$ cat config.mk
export PLATFORM = ihp-sg13g2
export DESIGN_NAME = instr_fetch_unit
export DESIGN_NICKNAME = d
export VERILOG_FILES = /design/src/rtl/fetch_pkg.sv /design/src/rtl/call_stack.sv /design/src/rtl/instr_fetch_unit.sv
export SDC_FILE = /design/constraint.sdc
export NUM_CORES = 1
export LEC_CHECK = 0
export CORE_MARGIN = 20
export CORE_UTILIZATION = 60
export CTS_BUF_LIST = sg13g2_buf_8 sg13g2_buf_16
export CTS_CLUSTER_DIAMETER = 40
export DETAILED_ROUTE_END_ITERATION = 8
export DONT_BUFFER_PORTS = 1
export PLACE_DENSITY = 0.83
export SETUP_SLACK_MARGIN = 0.1
export SYNTH_ARGS = -nofsm -noshare
export SYNTH_HDL_FRONTEND = slang
export SYNTH_HIERARCHICAL = 1
export SYNTH_SLANG_ARGS = --single-unit
export TNS_END_PERCENT = 5
$ cat constraint.sdc
create_clock -name clk -period 3.2 [get_ports clk]
set_input_delay 0.8 -clock clk [delete_from_list [all_inputs] [get_ports clk]]
set_output_delay 0.8 -clock clk [all_outputs]
set_load 0.03 [all_outputs]
$ cat src/rtl/fetch_pkg.sv
// Shared constants and opcode decode helpers for the instruction fetch unit.
// Used by instr_fetch_unit and call_stack.
package fetch_pkg;

    localparam int DEF_ADDR_W      = 11;
    localparam int DEF_INSTR_W     = 14;
    localparam int DEF_STACK_DEPTH = 8;

    localparam logic [DEF_INSTR_W-1:0] NOP        = 14'h0000;
    localparam logic [DEF_INSTR_W-1:0] OP_RETURN  = 14'h0008;
    localparam logic [DEF_INSTR_W-1:0] OP_RETFIE  = 14'h0009;

    localparam logic [DEF_INSTR_W-1:0] GOTO_MASK  = 14'h3800;
    localparam logic [DEF_INSTR_W-1:0] GOTO_VAL   = 14'h2800;
    localparam logic [DEF_INSTR_W-1:0] CALL_MASK  = 14'h3800;
    localparam logic [DEF_INSTR_W-1:0] CALL_VAL   = 14'h2000;
    localparam logic [DEF_INSTR_W-1:0] RETLW_MASK = 14'h3C00;
    localparam logic [DEF_INSTR_W-1:0] RETLW_VAL  = 14'h3400;

    function automatic logic is_goto(input logic [DEF_INSTR_W-1:0] instr);
        return (instr & GOTO_MASK) == GOTO_VAL;
    endfunction

    function automatic logic is_call(input logic [DEF_INSTR_W-1:0] instr);
        return (instr & CALL_MASK) == CALL_VAL;
    endfunction

    // RETURN, RETFIE and RETLW all pop the call stack the same way.
    function automatic logic is_ret(input logic [DEF_INSTR_W-1:0] instr);
        return (instr == OP_RETURN) || (instr == OP_RETFIE) ||
               ((instr & RETLW_MASK) == RETLW_VAL);
    endfunction

endpackage

$ cat src/rtl/call_stack.sv
// Circular LIFO of return addresses; the stack pointer wraps modulo DEPTH.
// Sticky overflow/underflow flags are built only when STACK_ERR_EN is defined.
module call_stack
    import fetch_pkg::*;
#(
    parameter int ADDR_W = DEF_ADDR_W,
    parameter int DEPTH  = DEF_STACK_DEPTH
) (
    input  logic              clk,
    input  logic              rst,
    input  logic              push,
    input  logic              pop,
    input  logic [ADDR_W-1:0] push_data,
    output logic [ADDR_W-1:0] top_data,
    output logic              ovf,
    output logic              unf
);

    localparam int SP_W = $clog2(DEPTH);

    logic [SP_W-1:0]   sp_q, sp_d;
    logic [ADDR_W-1:0] stack_q [DEPTH];
    logic [ADDR_W-1:0] stack_d [DEPTH];

    always_comb begin
        sp_d    = sp_q;
        stack_d = stack_q;
        if (push) begin
            stack_d[sp_q] = push_data;
            sp_d          = sp_q + SP_W'(1);
        end else if (pop) begin
            sp_d = sp_q - SP_W'(1);
        end
    end

    assign top_data = stack_q[sp_q - SP_W'(1)];

    always_ff @(posedge clk) begin
        if (rst) sp_q <= '0;
        else     sp_q <= sp_d;
    end

    // Stack contents are deliberately left unreset.
    always_ff @(posedge clk) begin
        stack_q <= stack_d;
    end

`ifdef STACK_ERR_EN
    logic [SP_W:0] depth_q, depth_d;
    logic          ovf_q, ovf_d, unf_q, unf_d;

    always_comb begin
        depth_d = depth_q;
        ovf_d   = ovf_q;
        unf_d   = unf_q;
        if (push) begin
            if (depth_q == (SP_W+1)'(DEPTH)) ovf_d   = 1'b1;
            else                             depth_d = depth_q + (SP_W+1)'(1);
        end else if (pop) begin
            if (depth_q == '0) unf_d   = 1'b1;
            else               depth_d = depth_q - (SP_W+1)'(1);
        end
    end

    always_ff @(posedge clk) begin
        if (rst) begin
            depth_q <= '0;
            ovf_q   <= 1'b0;
            unf_q   <= 1'b0;
        end else begin
            depth_q <= depth_d;
            ovf_q   <= ovf_d;
            unf_q   <= unf_d;
        end
    end

    assign ovf = ovf_q;
    assign unf = unf_q;
`else
    assign ovf = 1'b0;
    assign unf = 1'b0;
`endif

endmodule

$ cat src/rtl/instr_fetch_unit.sv
// Fetch stage: drives the ROM address, registers the returned word and resolves GOTO/CALL/RETURN-class and skip.
// Define STACK_ERR_EN to enable the sticky stk_ovf/stk_unf call-stack error flags.
module instr_fetch_unit
    import fetch_pkg::*;
#(
    parameter int ADDR_W      = DEF_ADDR_W,
    parameter int INSTR_W     = DEF_INSTR_W,
    parameter int STACK_DEPTH = DEF_STACK_DEPTH
) (
    input  logic               clk,
    input  logic               rst,
    output logic [ADDR_W-1:0]  rom_addr,
    input  logic [INSTR_W-1:0] rom_data,
    input  logic               stall,
    input  logic               skip_in,
    output logic [INSTR_W-1:0] ir,
    output logic               ir_valid,
    output logic [ADDR_W-1:0]  ir_pc,
    output logic               stk_ovf,
    output logic               stk_unf
);

    logic [ADDR_W-1:0]  pc_q, pc_d;
    logic [INSTR_W-1:0] ir_q, ir_d;
    logic               ir_valid_q, ir_valid_d;
    logic [ADDR_W-1:0]  ir_pc_q, ir_pc_d;
    logic               push, pop;
    logic [ADDR_W-1:0]  ret_addr;

    call_stack #(
        .ADDR_W (ADDR_W),
        .DEPTH  (STACK_DEPTH)
    ) u_stack (
        .clk       (clk),
        .rst       (rst),
        .push      (push),
        .pop       (pop),
        .push_data (pc_q),
        .top_data  (ret_addr),
        .ovf       (stk_ovf),
        .unf       (stk_unf)
    );

    // Control flow in ir replaces the word being fetched with a bubble.
    always_comb begin
        pc_d       = pc_q;
        ir_d       = ir_q;
        ir_valid_d = ir_valid_q;
        ir_pc_d    = ir_pc_q;
        push       = 1'b0;
        pop        = 1'b0;
        if (!stall) begin
            if (ir_valid_q && is_goto(ir_q)) begin
                pc_d       = ir_q[ADDR_W-1:0];
                ir_d       = NOP;
                ir_valid_d = 1'b0;
            end else if (ir_valid_q && is_call(ir_q)) begin
                push       = 1'b1;
                pc_d       = ir_q[ADDR_W-1:0];
                ir_d       = NOP;
                ir_valid_d = 1'b0;
            end else if (ir_valid_q && is_ret(ir_q)) begin
                pop        = 1'b1;
                pc_d       = ret_addr;
                ir_d       = NOP;
                ir_valid_d = 1'b0;
            end else if (ir_valid_q && skip_in) begin
                pc_d       = pc_q + ADDR_W'(1);
                ir_d       = NOP;
                ir_valid_d = 1'b0;
            end else begin
                ir_d       = rom_data;
                ir_valid_d = 1'b1;
                ir_pc_d    = pc_q;
                pc_d       = pc_q + ADDR_W'(1);
            end
        end
    end

    always_ff @(posedge clk) begin
        if (rst) begin
            pc_q       <= '0;
            ir_q       <= NOP;
            ir_valid_q <= 1'b0;
            ir_pc_q    <= '0;
        end else begin
            pc_q       <= pc_d;
            ir_q       <= ir_d;
            ir_valid_q <= ir_valid_d;
            ir_pc_q    <= ir_pc_d;
        end
    end

    assign rom_addr = pc_q;
    assign ir       = ir_q;
    assign ir_valid = ir_valid_q;
    assign ir_pc    = ir_pc_q;

endmodule
==> results of run 1 <==
==> cell families after synthesis <==
logic type	count (synthesis)
other cells	3
compound gates	76
buf+inv	52
simple gates	108
mux	124
xor+xnor	10
flops	128
==> sequential cells by signal (all words and copies together) (netlist names) <==
signal           count
ir                  14
u_stack/stack_q     88
ir_valid             1
u_stack/sp_q         3
rom_addr            11
ir_pc               11
==> routing by layer <==
layer / GRT usage [%] / vias up / part of all wire (%)
Metal1: - / 2164 / -
Metal2: 21.6 / 1925 / 51
Metal3: 14.6 / 122 / 45
Metal4: 0.681 / 7 / 4.0
Metal5: 0 / - / 0.097
==> area by class of cell <==
cell class	count	area (µm²)
tie cells	130	943
clock buffers	49	1500
multi-input cells	318	4480
fillers	693	4570
repair buffers	41	299
flip-flops and latches	128	6270
inverters	19	103
==> cells in the final DEF (no fill, tap or decap), types with 12 or more instances in the layout <==
master,count
dfrbpq_1,128
tiehi,128
mux2_1,104
buf_1,40
buf_8,33
nor2_1,32
a21oi_1,30
a22oi_1,21
nand2_1,19
inv_1,19
nand2b_1,16
buf_16,16
mux4_1,16
o21ai_1,15
nand3_1,12
==> power by group through the flow <==
stage / clock [W] / sequential [W] / combinational, W
2_1_floorplan: 0 / 0.00229 / 0.0000999
3_3_place_gp: 0 / 0.00230 / 0.000118
3_5_place_dp: 0 / 0.00230 / 0.000121
4_1_cts: 0.00209 / 0.00228 / 0.000122
5_1_grt: 0.00217 / 0.00229 / 0.000139
6_report: 0.00207 / 0.00228 / 0.000126
==> stage by stage <==
| step | hold slack, ns | cell area, µm² | total power [W] |
|---|---|---|---|
| 2_1_floorplan | 0.297 | 12300 | 0.00239 |
| 3_3_place_gp | 0.309 | 12100 | 0.00242 |
| 3_5_place_dp | 0.311 | 12100 | 0.00242 |
| 4_1_cts | 0.317 | 13600 | 0.00449 |
| 5_1_grt | 0.324 | 13600 | 0.00460 |
| 6_report | 0.314 | 13600 | 0.00448 |
==> final timing paths <==
check | from | to
max | ir_valid | u_stack/stack_q[49]
min | u_stack/stack_q[14] | u_stack/stack_q[14]
max reg2reg | ir_valid | u_stack/stack_q[49]
min reg2reg | u_stack/stack_q[14] | u_stack/stack_q[14]
==> run_results.csv, run 1 <==
group,metric,value,unit
clock_tree,post-cts-setup-buffer-count,0,
flow_run,drv_cap,0,
power_and_ir_drop,p_comb_share,2.8,%
timing,drv_fanout,1,
finish,syn_to_final_growth,19.7,%
timing,worstMarginPinSlew,0.513,ns
placed_design,dp.cells,636,
grt,grt_max_degree,43,
power_and_ir_drop,p_sw_share,16.2,%
die,io_pins,57,
worst_setup_path,max_stage_delay,0.36,ns
grt,globalRouteOverflowTotal,0,
power_and_ir_drop,p_leak,390,nW
finish,instances_no_fill,685,
clock_tree,postCtsHoldBufs,0,
synth,synth_comb_area_leader,"multiplexers",
drt,wl_metal4,816,µm
outcome,violations,"fanout limit",
timing,maxSlewViolCount,0,
drt,drt.antenna.violating_nets,0,
synth,synth-simple-area-share,8.59,%
placed_design,place_congestion,0.554,
worst_setup_path,cpMaxStageDelayCell,"nor2_1",
hold_path,hp-class,"reg -> reg",
die,nWellTaps,0,
finish,insertedDiodeCount,0,
die,die_x,178,µm
timing,slew_headroom,79.5,%
clock_tree,cts_sinks,128,
die,die-height,178,µm
worst_setup_path,endpoint_kind,"register",
grt,grtUsageTotal,9.00,%
synth,synth_top_area_cell,"dfrbpq_1",
clock_tree,cts-buffers-inserted,49,
synth,ys_warn_count,4,
synth,synth_common_cells,"dfrbpq_1 (128), mux2_1 (104), nor2_1 (32)",
grt,grt_pass1_wl,31600,µm
worst_setup_path,worstSetupStartpointType,"register",
power_and_ir_drop,p_int,0.00375,W
power_and_ir_drop,clockPowerShare,46.3,%
power_and_ir_drop,pwr_density_cell,330,nW/µm²
synth,synth_compound_area_share,6.85,%
worst_setup_path,cp_data_arrival_time,2.45,ns
die,fp-row-count,35,
placed_design,numPortBuffers,0,
drt,vias_per_cell,6.16,
synth,synth_xor_area_share,1.28,%
clock_tree,ctsRootBufferMaster,"buf_8",
timing,rsz0062_at_grt,"no",
die,die_area,31500,µm²
worst_setup_path,path_cells,"nand3b_1 -> or2_1 -> nor2_1 -> nand3_1 -> nor2_1 -> buf_1 -> mux2_1",
finish,fin_nets,705,
timing,fin_crit_sh,69.3,%
worst_setup_path,critPathTopFamily,"simple AND/OR/NAND/NOR gates",
drt,metal2_length,10500,µm
power_and_ir_drop,irDropWorstVdd,2.32,mV
synth,syn_area,11400,µm²
timing,fin_ws,0.982,ns
clock_tree,cts_htree_levels,5,
power_and_ir_drop,p_sw,0.000729,W
clock_tree,path_clk_slew,0.02,ns
outcome,status,"finished with violations",
clock_tree,cts_tree,"built",
synth,ys_top_cells_by_area,"dfrbpq_1 (55%), mux2_1 (17%), mux4_1 (5.4%)",
timing,hold_viol_final,0,
drt,routedWlPerCell,30.1,µm
drt,routed_wl,20600,µm
synth,ys_seq_area_share,55.2,%
timing,max_freq,0.451,GHz
clock_tree,cts_resized,0,
worst_setup_path,crit_path_max_fanout,7,
worst_setup_path,reg2reg_slack,0.98,ns
timing,fin_crit,2.22,ns
worst_setup_path,crit_buf_inv,1,
drt,vias,4218,
synth,synth-seq-cells,128,
hold_path,hold_depth,1,
drt,drt_iter0_markers,210,
synth,syn-instance-count,501,
clock_tree,insertion_delay,0.37,ns
die,coreArea,18200,µm²
worst_setup_path,path_class,"reg -> reg",
drt,metal3_length,9260,µm
die,start_util,62.5,%
finish,final_core_util,74.9,%
power_and_ir_drop,seq_power_share,50.9,%
synth,synthMostInstantiatedCell,"dfrbpq_1",
timing,fin_skew,0.0107,ns
synth,post-synth-top-area-fraction,55.2,%
synth,synth.avg_cell_area,22.7,µm²
finish,drive_gt1_share,9.05,%
timing,fin_setup_tns,0,ns
synth,ys.flop_type,"dfrbpq_1",
placed_design,dp.final_hpwl,14800,µm
timing,finalSetupViolations,0,
drt,drc_errors,0,
synth,synth_cell_types,36,
worst_setup_path,cpMostUsedCell,"nor2_1",
worst_setup_path,worstPathRequired,3.43,ns
synth,synth_mux_area_share,22.7,%
grt,first_global_vias,4401,
worst_setup_path,worstSetupPathDepth,7,
grt,antenna_found_initial,0,
drt,drt_pass1_iterations,4,
clock_tree,cts_buffer_depth,3,
placed_design,dpl_worst_slack,0.893,ns
worst_setup_path,r2r_cells,7,
No activity file was read; power rests on OpenSTA's default activity.
==> run 2: changes to the inputs <==
- ABC_AREA: not set -> 1
- clock period: 3.2 -> 2.2 ns (I/O delays scaled with it)
==> run 2 against run 1 <==
Against the previous run: the run still ends with fanout limit unresolved; clock-buffer cell count stayed put; design area is 2.3% higher; highest routed layer unchanged; maximum frequency is 16% higher; first-iteration DRC count increased by 81%; wire length up 21%; cell count is 37% higher; synthesized cell count increased by 51%; sequential share of layout area shrank 1.0 points; via count grew 39%; sequential power increased by 47%.
==> run_results.csv, run 2 <==
group,metric,value,unit
grt,first_global_vias,5705,
power_and_ir_drop,p_comb_share,3.2,%
finish,instances_no_fill,941,
die,die-height,179,µm
die,fp-row-count,35,
finish,syn_to_final_growth,20.4,%
synth,syn_area,11500,µm²
finish,largest_reg_flops,88,
clock_tree,path_clk_slew,0.02,ns
finish,multi_input_area,4540,µm²
timing,worstMarginPinSlew,0.361,ns
drt,drt_pass1_iterations,4,
clock_tree,cts_resized,0,
timing,slew_headroom,85.6,%
finish,fin_area,13900,µm²
clock_tree,cts_buffer_depth,3,
placed_design,place_congestion,0.493,
die,die_area,31900,µm²
outcome,violations,"fanout limit",
synth,ys_warn_count,4,
worst_setup_path,path_class,"reg -> reg",
drt,routed_wl,25000,µm
finish,fin_nets,961,
power_and_ir_drop,p_sw,0.00114,W
power_and_ir_drop,p_leak,362,nW
grt,globalRouteOverflowTotal,0,
clock_tree,ctsRootBufferMaster,"buf_8",
power_and_ir_drop,p_int,0.00546,W
synth,synth-seq-cells,128,
grt,grtUsageTotal,10.8,%
finish,mostFrequentLayoutCells,"nand2_1 (171), dfrbpq_1 (128), tiehi (128), o21ai_1 (110), nand3_1 (74)",
die,die_x,179,µm
clock_tree,postCtsHoldBufs,0,
synth,syn-instance-count,757,
clock_tree,cts-buffers-inserted,49,
finish,register_area,6270,µm²
worst_setup_path,cp_data_arrival_time,2.13,ns
timing,fin_crit,1.92,ns
drt,drt.antenna.violating_nets,0,
timing,hold_viol_final,0,
power_and_ir_drop,irDropWorstVdd,14.8,mV
synth,synth.avg_cell_area,15.3,µm²
clock_tree,cts_htree_levels,5,
placed_design,place_area,12400,µm²
synth,synthMostInstantiatedCell,"nand2_1",
finish,final_common_cell,"nand2_1",
die,nWellTaps,0,
timing,rsz0062_at_grt,"no",
drt,vias_per_cell,6.23,
timing,maxSlewViolCount,0,
synth,post-synth-top-area-fraction,54.3,%
worst_setup_path,endpoint_kind,"register",
synth,synth_top_area_cell,"dfrbpq_1",
finish,largest-register,"u_stack/stack_q",
timing,fin_setup_tns,0,ns
timing,fin_skew,0.00657,ns
finish,drive_gt1_share,7.33,%
hold_path,hp-class,"in -> reg",
clock_tree,post-cts-setup-buffer-count,0,
synth,synth_common_cells,"nand2_1 (171), dfrbpq_1 (128), o21ai_1 (110)",
die,start_util,63.1,%
flow_run,drv_cap,0,
timing,drv_fanout,1,
synth,synth_cell_types,29,
placed_design,dp.cells,892,
clock_tree,cts_sinks,128,
placed_design,numPortBuffers,0,
timing,finalSetupViolations,0,
finish,n_fill_cell,784,
timing,max_freq,0.522,GHz
clock_tree,insertion_delay,0.36,ns
power_and_ir_drop,pwr_density_cell,474,nW/µm²
synth,ys.flop_type,"dfrbpq_1",
drt,drc_errors,0,
power_and_ir_drop,power,0.00660,W
worst_setup_path,worstPathRequired,2.42,ns
grt,grt_max_degree,31,
grt,grt_pass1_wl,39200,µm
placed_design,dp.final_hpwl,17600,µm
power_and_ir_drop,p_sw_share,17.3,%
die,io_pins,57,
drt,routedWlPerCell,26.5,µm
synth,ys_top_cells_by_area,"dfrbpq_1 (54%), nand2_1 (11%), o21ai_1 (8.6%)",
drt,vias,5864,
grt,antenna_found_initial,0,
clock_tree,cts_tree,"built",
drt,drt_iter0_markers,381,
outcome,status,"finished with violations",
power_and_ir_drop,seq_power_share,50.8,%
timing,fin_crit_sh,87.1,%
power_and_ir_drop,clockPowerShare,46.0,%
die,coreArea,18300,µm²
worst_setup_path,crit_path_max_fanout,8,
worst_setup_path,worstSetupStartpointType,"register",
synth,ys_seq_area_share,54.3,%
finish,insertedDiodeCount,0,
-- run 2: cell count changes after synthesis, moves of 14 or more --
cell     previous run  this run
mux4_1             16         0
nor3_1              2        16
nand2_1            19       171
mux2_1            104         0
inv_1              19        42
o21ai_1            15       110
buf_2               3        19
a22oi_1            21         0
nor2_1             32        56
a21oi_1            30        71
nand3_1            12        74
-- run 2: critical path: stages (launching register included) --
cell      delay, ns
dfrbpq_1       0.30
nor2b_1        0.20
nand3_1        0.11
nor2_1         0.26
nand2_1        0.15
inv_1          0.09
nand2_1        0.31
buf_1          0.23
o21ai_1        0.13
-- run 2: cell type report --
| type | instances | share of cell area [%] |
|---|---|---|
| repair buffers | 55 | 2.87 |
| clock buffers | 49 | 10.8 |
| inverters | 45 | 1.80 |
| multi-input cells | 534 | 32.6 |
| flip-flops and latches | 128 | 45.1 |
| tie cells | 130 | 6.78 |
-- run 2: per-stage QoR --
step / hold WS, ns / setup WS, ns / utilization (%)
2_1_floorplan: 0.268 / 0.489 / -
5_1_grt: 0.227 / 0.150 / 76.0
3_5_place_dp: 0.282 / 0.288 / 67.8
6_report: 0.242 / 0.284 / 76.0
4_1_cts: 0.228 / 0.262 / 76.0
3_3_place_gp: 0.277 / 0.392 / 67.8
-- run 2: cell families after synthesis --
group,count (synthesis),share of synthesized area (%)
AOI/OAI and AO/OA,182,14.3
xor gates and xnor gates,8,1.01
buffers and inverters,92,6.22
DFF,128,54.3
other,3,0.189
and+or+nand+nor,344,23.9
-- run 2: worst paths after layout --
| kind | from | end | slack (ns) | cells after the start |
|---|---|---|---|---|
| setup / recovery | ir_valid | u_stack/stack_q[15] | 0.28 | 8 |
| hold / removal | rst | ir[7] | 0.24 | 1 |
| setup reg to reg | ir_valid | u_stack/stack_q[15] | 0.28 | 8 |
| hold reg to reg | u_stack/stack_q[79] | u_stack/stack_q[79] | 0.29 | 2 |
-- run 2: power by group through the flow --
stage,registers (W),clock network (W),logic (W)
global placement,0.00337,0,0.000193
detailed placement,0.00337,0,0.000200
finish,0.00335,0.00303,0.000214
floorplan,0.00334,0,0.000161
CTS,0.00335,0.00304,0.000205
global route,0.00336,0.00316,0.000242
-- run 2: metal layers --
layer   vias up  global-route usage, %  routed length, µm
Metal1     2858                      -                  -
Metal2     2673                   27.7              12500
Metal3      329                   16.3              10500
Metal4        4                  0.528               1940
Metal5        -                      0                 34
==> run 3: changes to the inputs <==
- CELL_PAD_IN_SITES_DETAIL_PLACEMENT: not set -> 1
- CELL_PAD_IN_SITES_GLOBAL_PLACEMENT: not set -> 2
- CORE_UTILIZATION: 60 -> 41
- GPL_TIMING_DRIVEN: not set -> 0
- PLACE_DENSITY: 0.83 -> 0.85
==> run 3 against run 2 <==
Against the previous run: the flow still finishes with violations (fanout limit); via count down 4.9%; total power up 0.40%; sequential power about the same; setup slack better by 0.031 ns; wire length up 16%; global-route usage down 1.5 points.
==> run_results.csv, run 3 (synthesis results as in run 2) <==
group,metric,value,unit
placed_design,place_congestion,0.495,
worst_setup_path,r2r_cells,11,
worst_setup_path,worstReg2RegStart,"ir[3]",
timing,fin_crit_sh,85.7,%
grt,globalRouteOverflowTotal,0,
die,coreArea,27200,µm²
clock_tree,cts_tree,"built",
power_and_ir_drop,irDropWorstVdd,16.3,mV
clock_tree,cts_htree_levels,5,
outcome,status,"finished with violations",
timing,rsz0062_at_grt,"no",
timing,fin_crit,1.89,ns
worst_setup_path,endpoint_kind,"register",
die,io_pins,57,
worst_setup_path,cpMaxStageDelayCell,"nor2_2",
grt,grtUsageTotal,9.27,%
grt,antenna_found_initial,0,
drt,drt_pass1_iterations,5,
clock_tree,path_clk_slew,0.02,ns
hold_path,hold_depth,1,
hold_path,whs_endpoint,"u_stack/sp_q[0]",
drt,drc_errors,0,
finish,largest-register,"u_stack/stack_q",
die,die_area,43200,µm²
drt,drt_iter0_markers,225,
finish,syn_to_final_growth,24.0,%
worst_setup_path,crit_path_max_fanout,8,
clock_tree,cts-buffers-inserted,49,
drt,vias,5577,
finish,fin_nets,1000,
finish,largest_reg_flops,88,
clock_tree,ctsRootBufferMaster,"buf_8",
power_and_ir_drop,p_leak,785,nW
finish,drive_gt1_share,9.90,%
finish,final_core_util,52.6,%
worst_setup_path,path_cells,"buf_1 -> buf_1 -> buf_1 -> buf_1 -> nor2_2 -> inv_1 -> nor2_2 -> nand2b_2 -> buf_2 -> buf_1 -> o21ai_1",
drt,drt.antenna.violating_nets,0,
drt,routed_wl,29000,µm
worst_setup_path,worstSetupStartpointType,"input port",
clock_tree,cts_sinks,128,
timing,hold_viol_final,0,
clock_tree,post-cts-setup-buffer-count,0,
drt,vias_per_cell,5.69,
timing,drv_fanout,1,
die,nWellTaps,0,
timing,max_freq,0.530,GHz
worst_setup_path,reg2reg_slack,0.35,ns
power_and_ir_drop,pwr_density_cell,462,nW/µm²
placed_design,numPortBuffers,0,
grt,first_global_vias,6074,
worst_setup_path,path_class,"in -> reg",
hold_path,hp-start,"rst",
power_and_ir_drop,power,0.00662,W
outcome,violations,"fanout limit",
grt,grt_pass1_wl,44000,µm
worst_setup_path,max_stage_delay,0.20,ns
die,die_x,208,µm
clock_tree,cts_buffer_depth,3,
die,die-height,208,µm
timing,slew_headroom,85.5,%
worst_setup_path,cp_data_arrival_time,2.11,ns
die,fp-row-count,43,
timing,worstMarginPinSlew,0.364,ns
finish,mostFrequentLayoutCells,"nand2_1 (171), dfrbpq_1 (128), tiehi (128), o21ai_1 (110), nand3_1 (74)",
finish,insertedDiodeCount,0,
worst_setup_path,worstPathRequired,2.43,ns
worst_setup_path,r2r-end,"rom_addr[9]",
clock_tree,insertion_delay,0.37,ns
timing,finalSetupViolations,0,
grt,grt_max_degree,17,
placed_design,dp.final_hpwl,22600,µm
finish,n_fill_cell,1910,
flow_run,drv_cap,0,
finish,final_common_cell,"nand2_1",
hold_path,hp-class,"in -> reg",
worst_setup_path,cpMostUsedCell,"buf_1",
timing,maxSlewViolCount,0,
timing,fin_skew,0.00386,ns
drt,routedWlPerCell,29.6,µm
die,start_util,42.4,%
## run 3: area by class of cell
type                            count  area, µm²  share of cell area (%)
Inverter                           45        250                    1.75
Buffer                             47        468                    3.27
Multi-Input combinational cell    534       4540                    31.7
Tie cell                          130        943                    6.59
Timing Repair Buffer               47        341                    2.38
Sequential cell                   128       6270                    43.8
Clock buffer                       49       1500                    10.5
## run 3: report_power, final
part / total [W] / internal, W / switching [W]
sequential: 0.00335 / 0.00325 / 0.0000946
clock: 0.00303 / 0.00215 / 0.000874
combinational: 0.000250 / 0.0000661 / 0.000184
## run 3: routing by layer
layer | wire (µm) | track usage, % | vias up | part of all wire (%)
Metal4 | 427 | 0.145 | 0 | 1.5
Metal5 | 0 | 0 | - | 0
Metal1 | - | - | 2930 | -
Metal2 | 15400 | 22.3 | 2585 | 53
Metal3 | 13300 | 15.4 | 62 | 46
## run 3: worst max-delay path by stage
| stage | start | to | slack [ns] | depth (start not counted) |
|---|---|---|---|---|
| after floorplan | stall | u_stack/stack_q[66] | 0.49 | 8 |
| final | stall | u_stack/stack_q[50] | 0.31 | 11 |
| after CTS | stall | u_stack/stack_q[79] | 0.24 | 11 |
| after detailed placement | stall | u_stack/stack_q[76] | -0.30 | 11 |
| after global routing | ir[3] | rom_addr[9] | 0.18 | 11 |
| after global placement | stall | u_stack/stack_q[75] | 0.02 | 8 |
## run 3: worst max-delay path, delay by kind of cell
kind,cells,cell delay [ns]
compound gates,1,0.12
buf+inv,7,0.94
simple gates,3,0.49
## run 3: metrics by stage
stage	TNS, ns	std cells	cell area, µm²	setup WS [ns]	hold slack, ns
after floorplan	0	884	12500	0.489	0.268
after global placement	0	884	12500	0.0218	0.279
final	0	980	14300	0.315	0.244
after global routing	0	980	14300	0.184	0.205
after CTS	0	980	14300	0.244	0.224
after detailed placement	-12.30	931	12800	-0.299	0.281
## run 3: repair_timing
action | 4_1_cts | 5_1_grt
resized for setup | 1 | 1
hold buffers | 0 | 0
endpoints found under the setup margin | 5 | 7
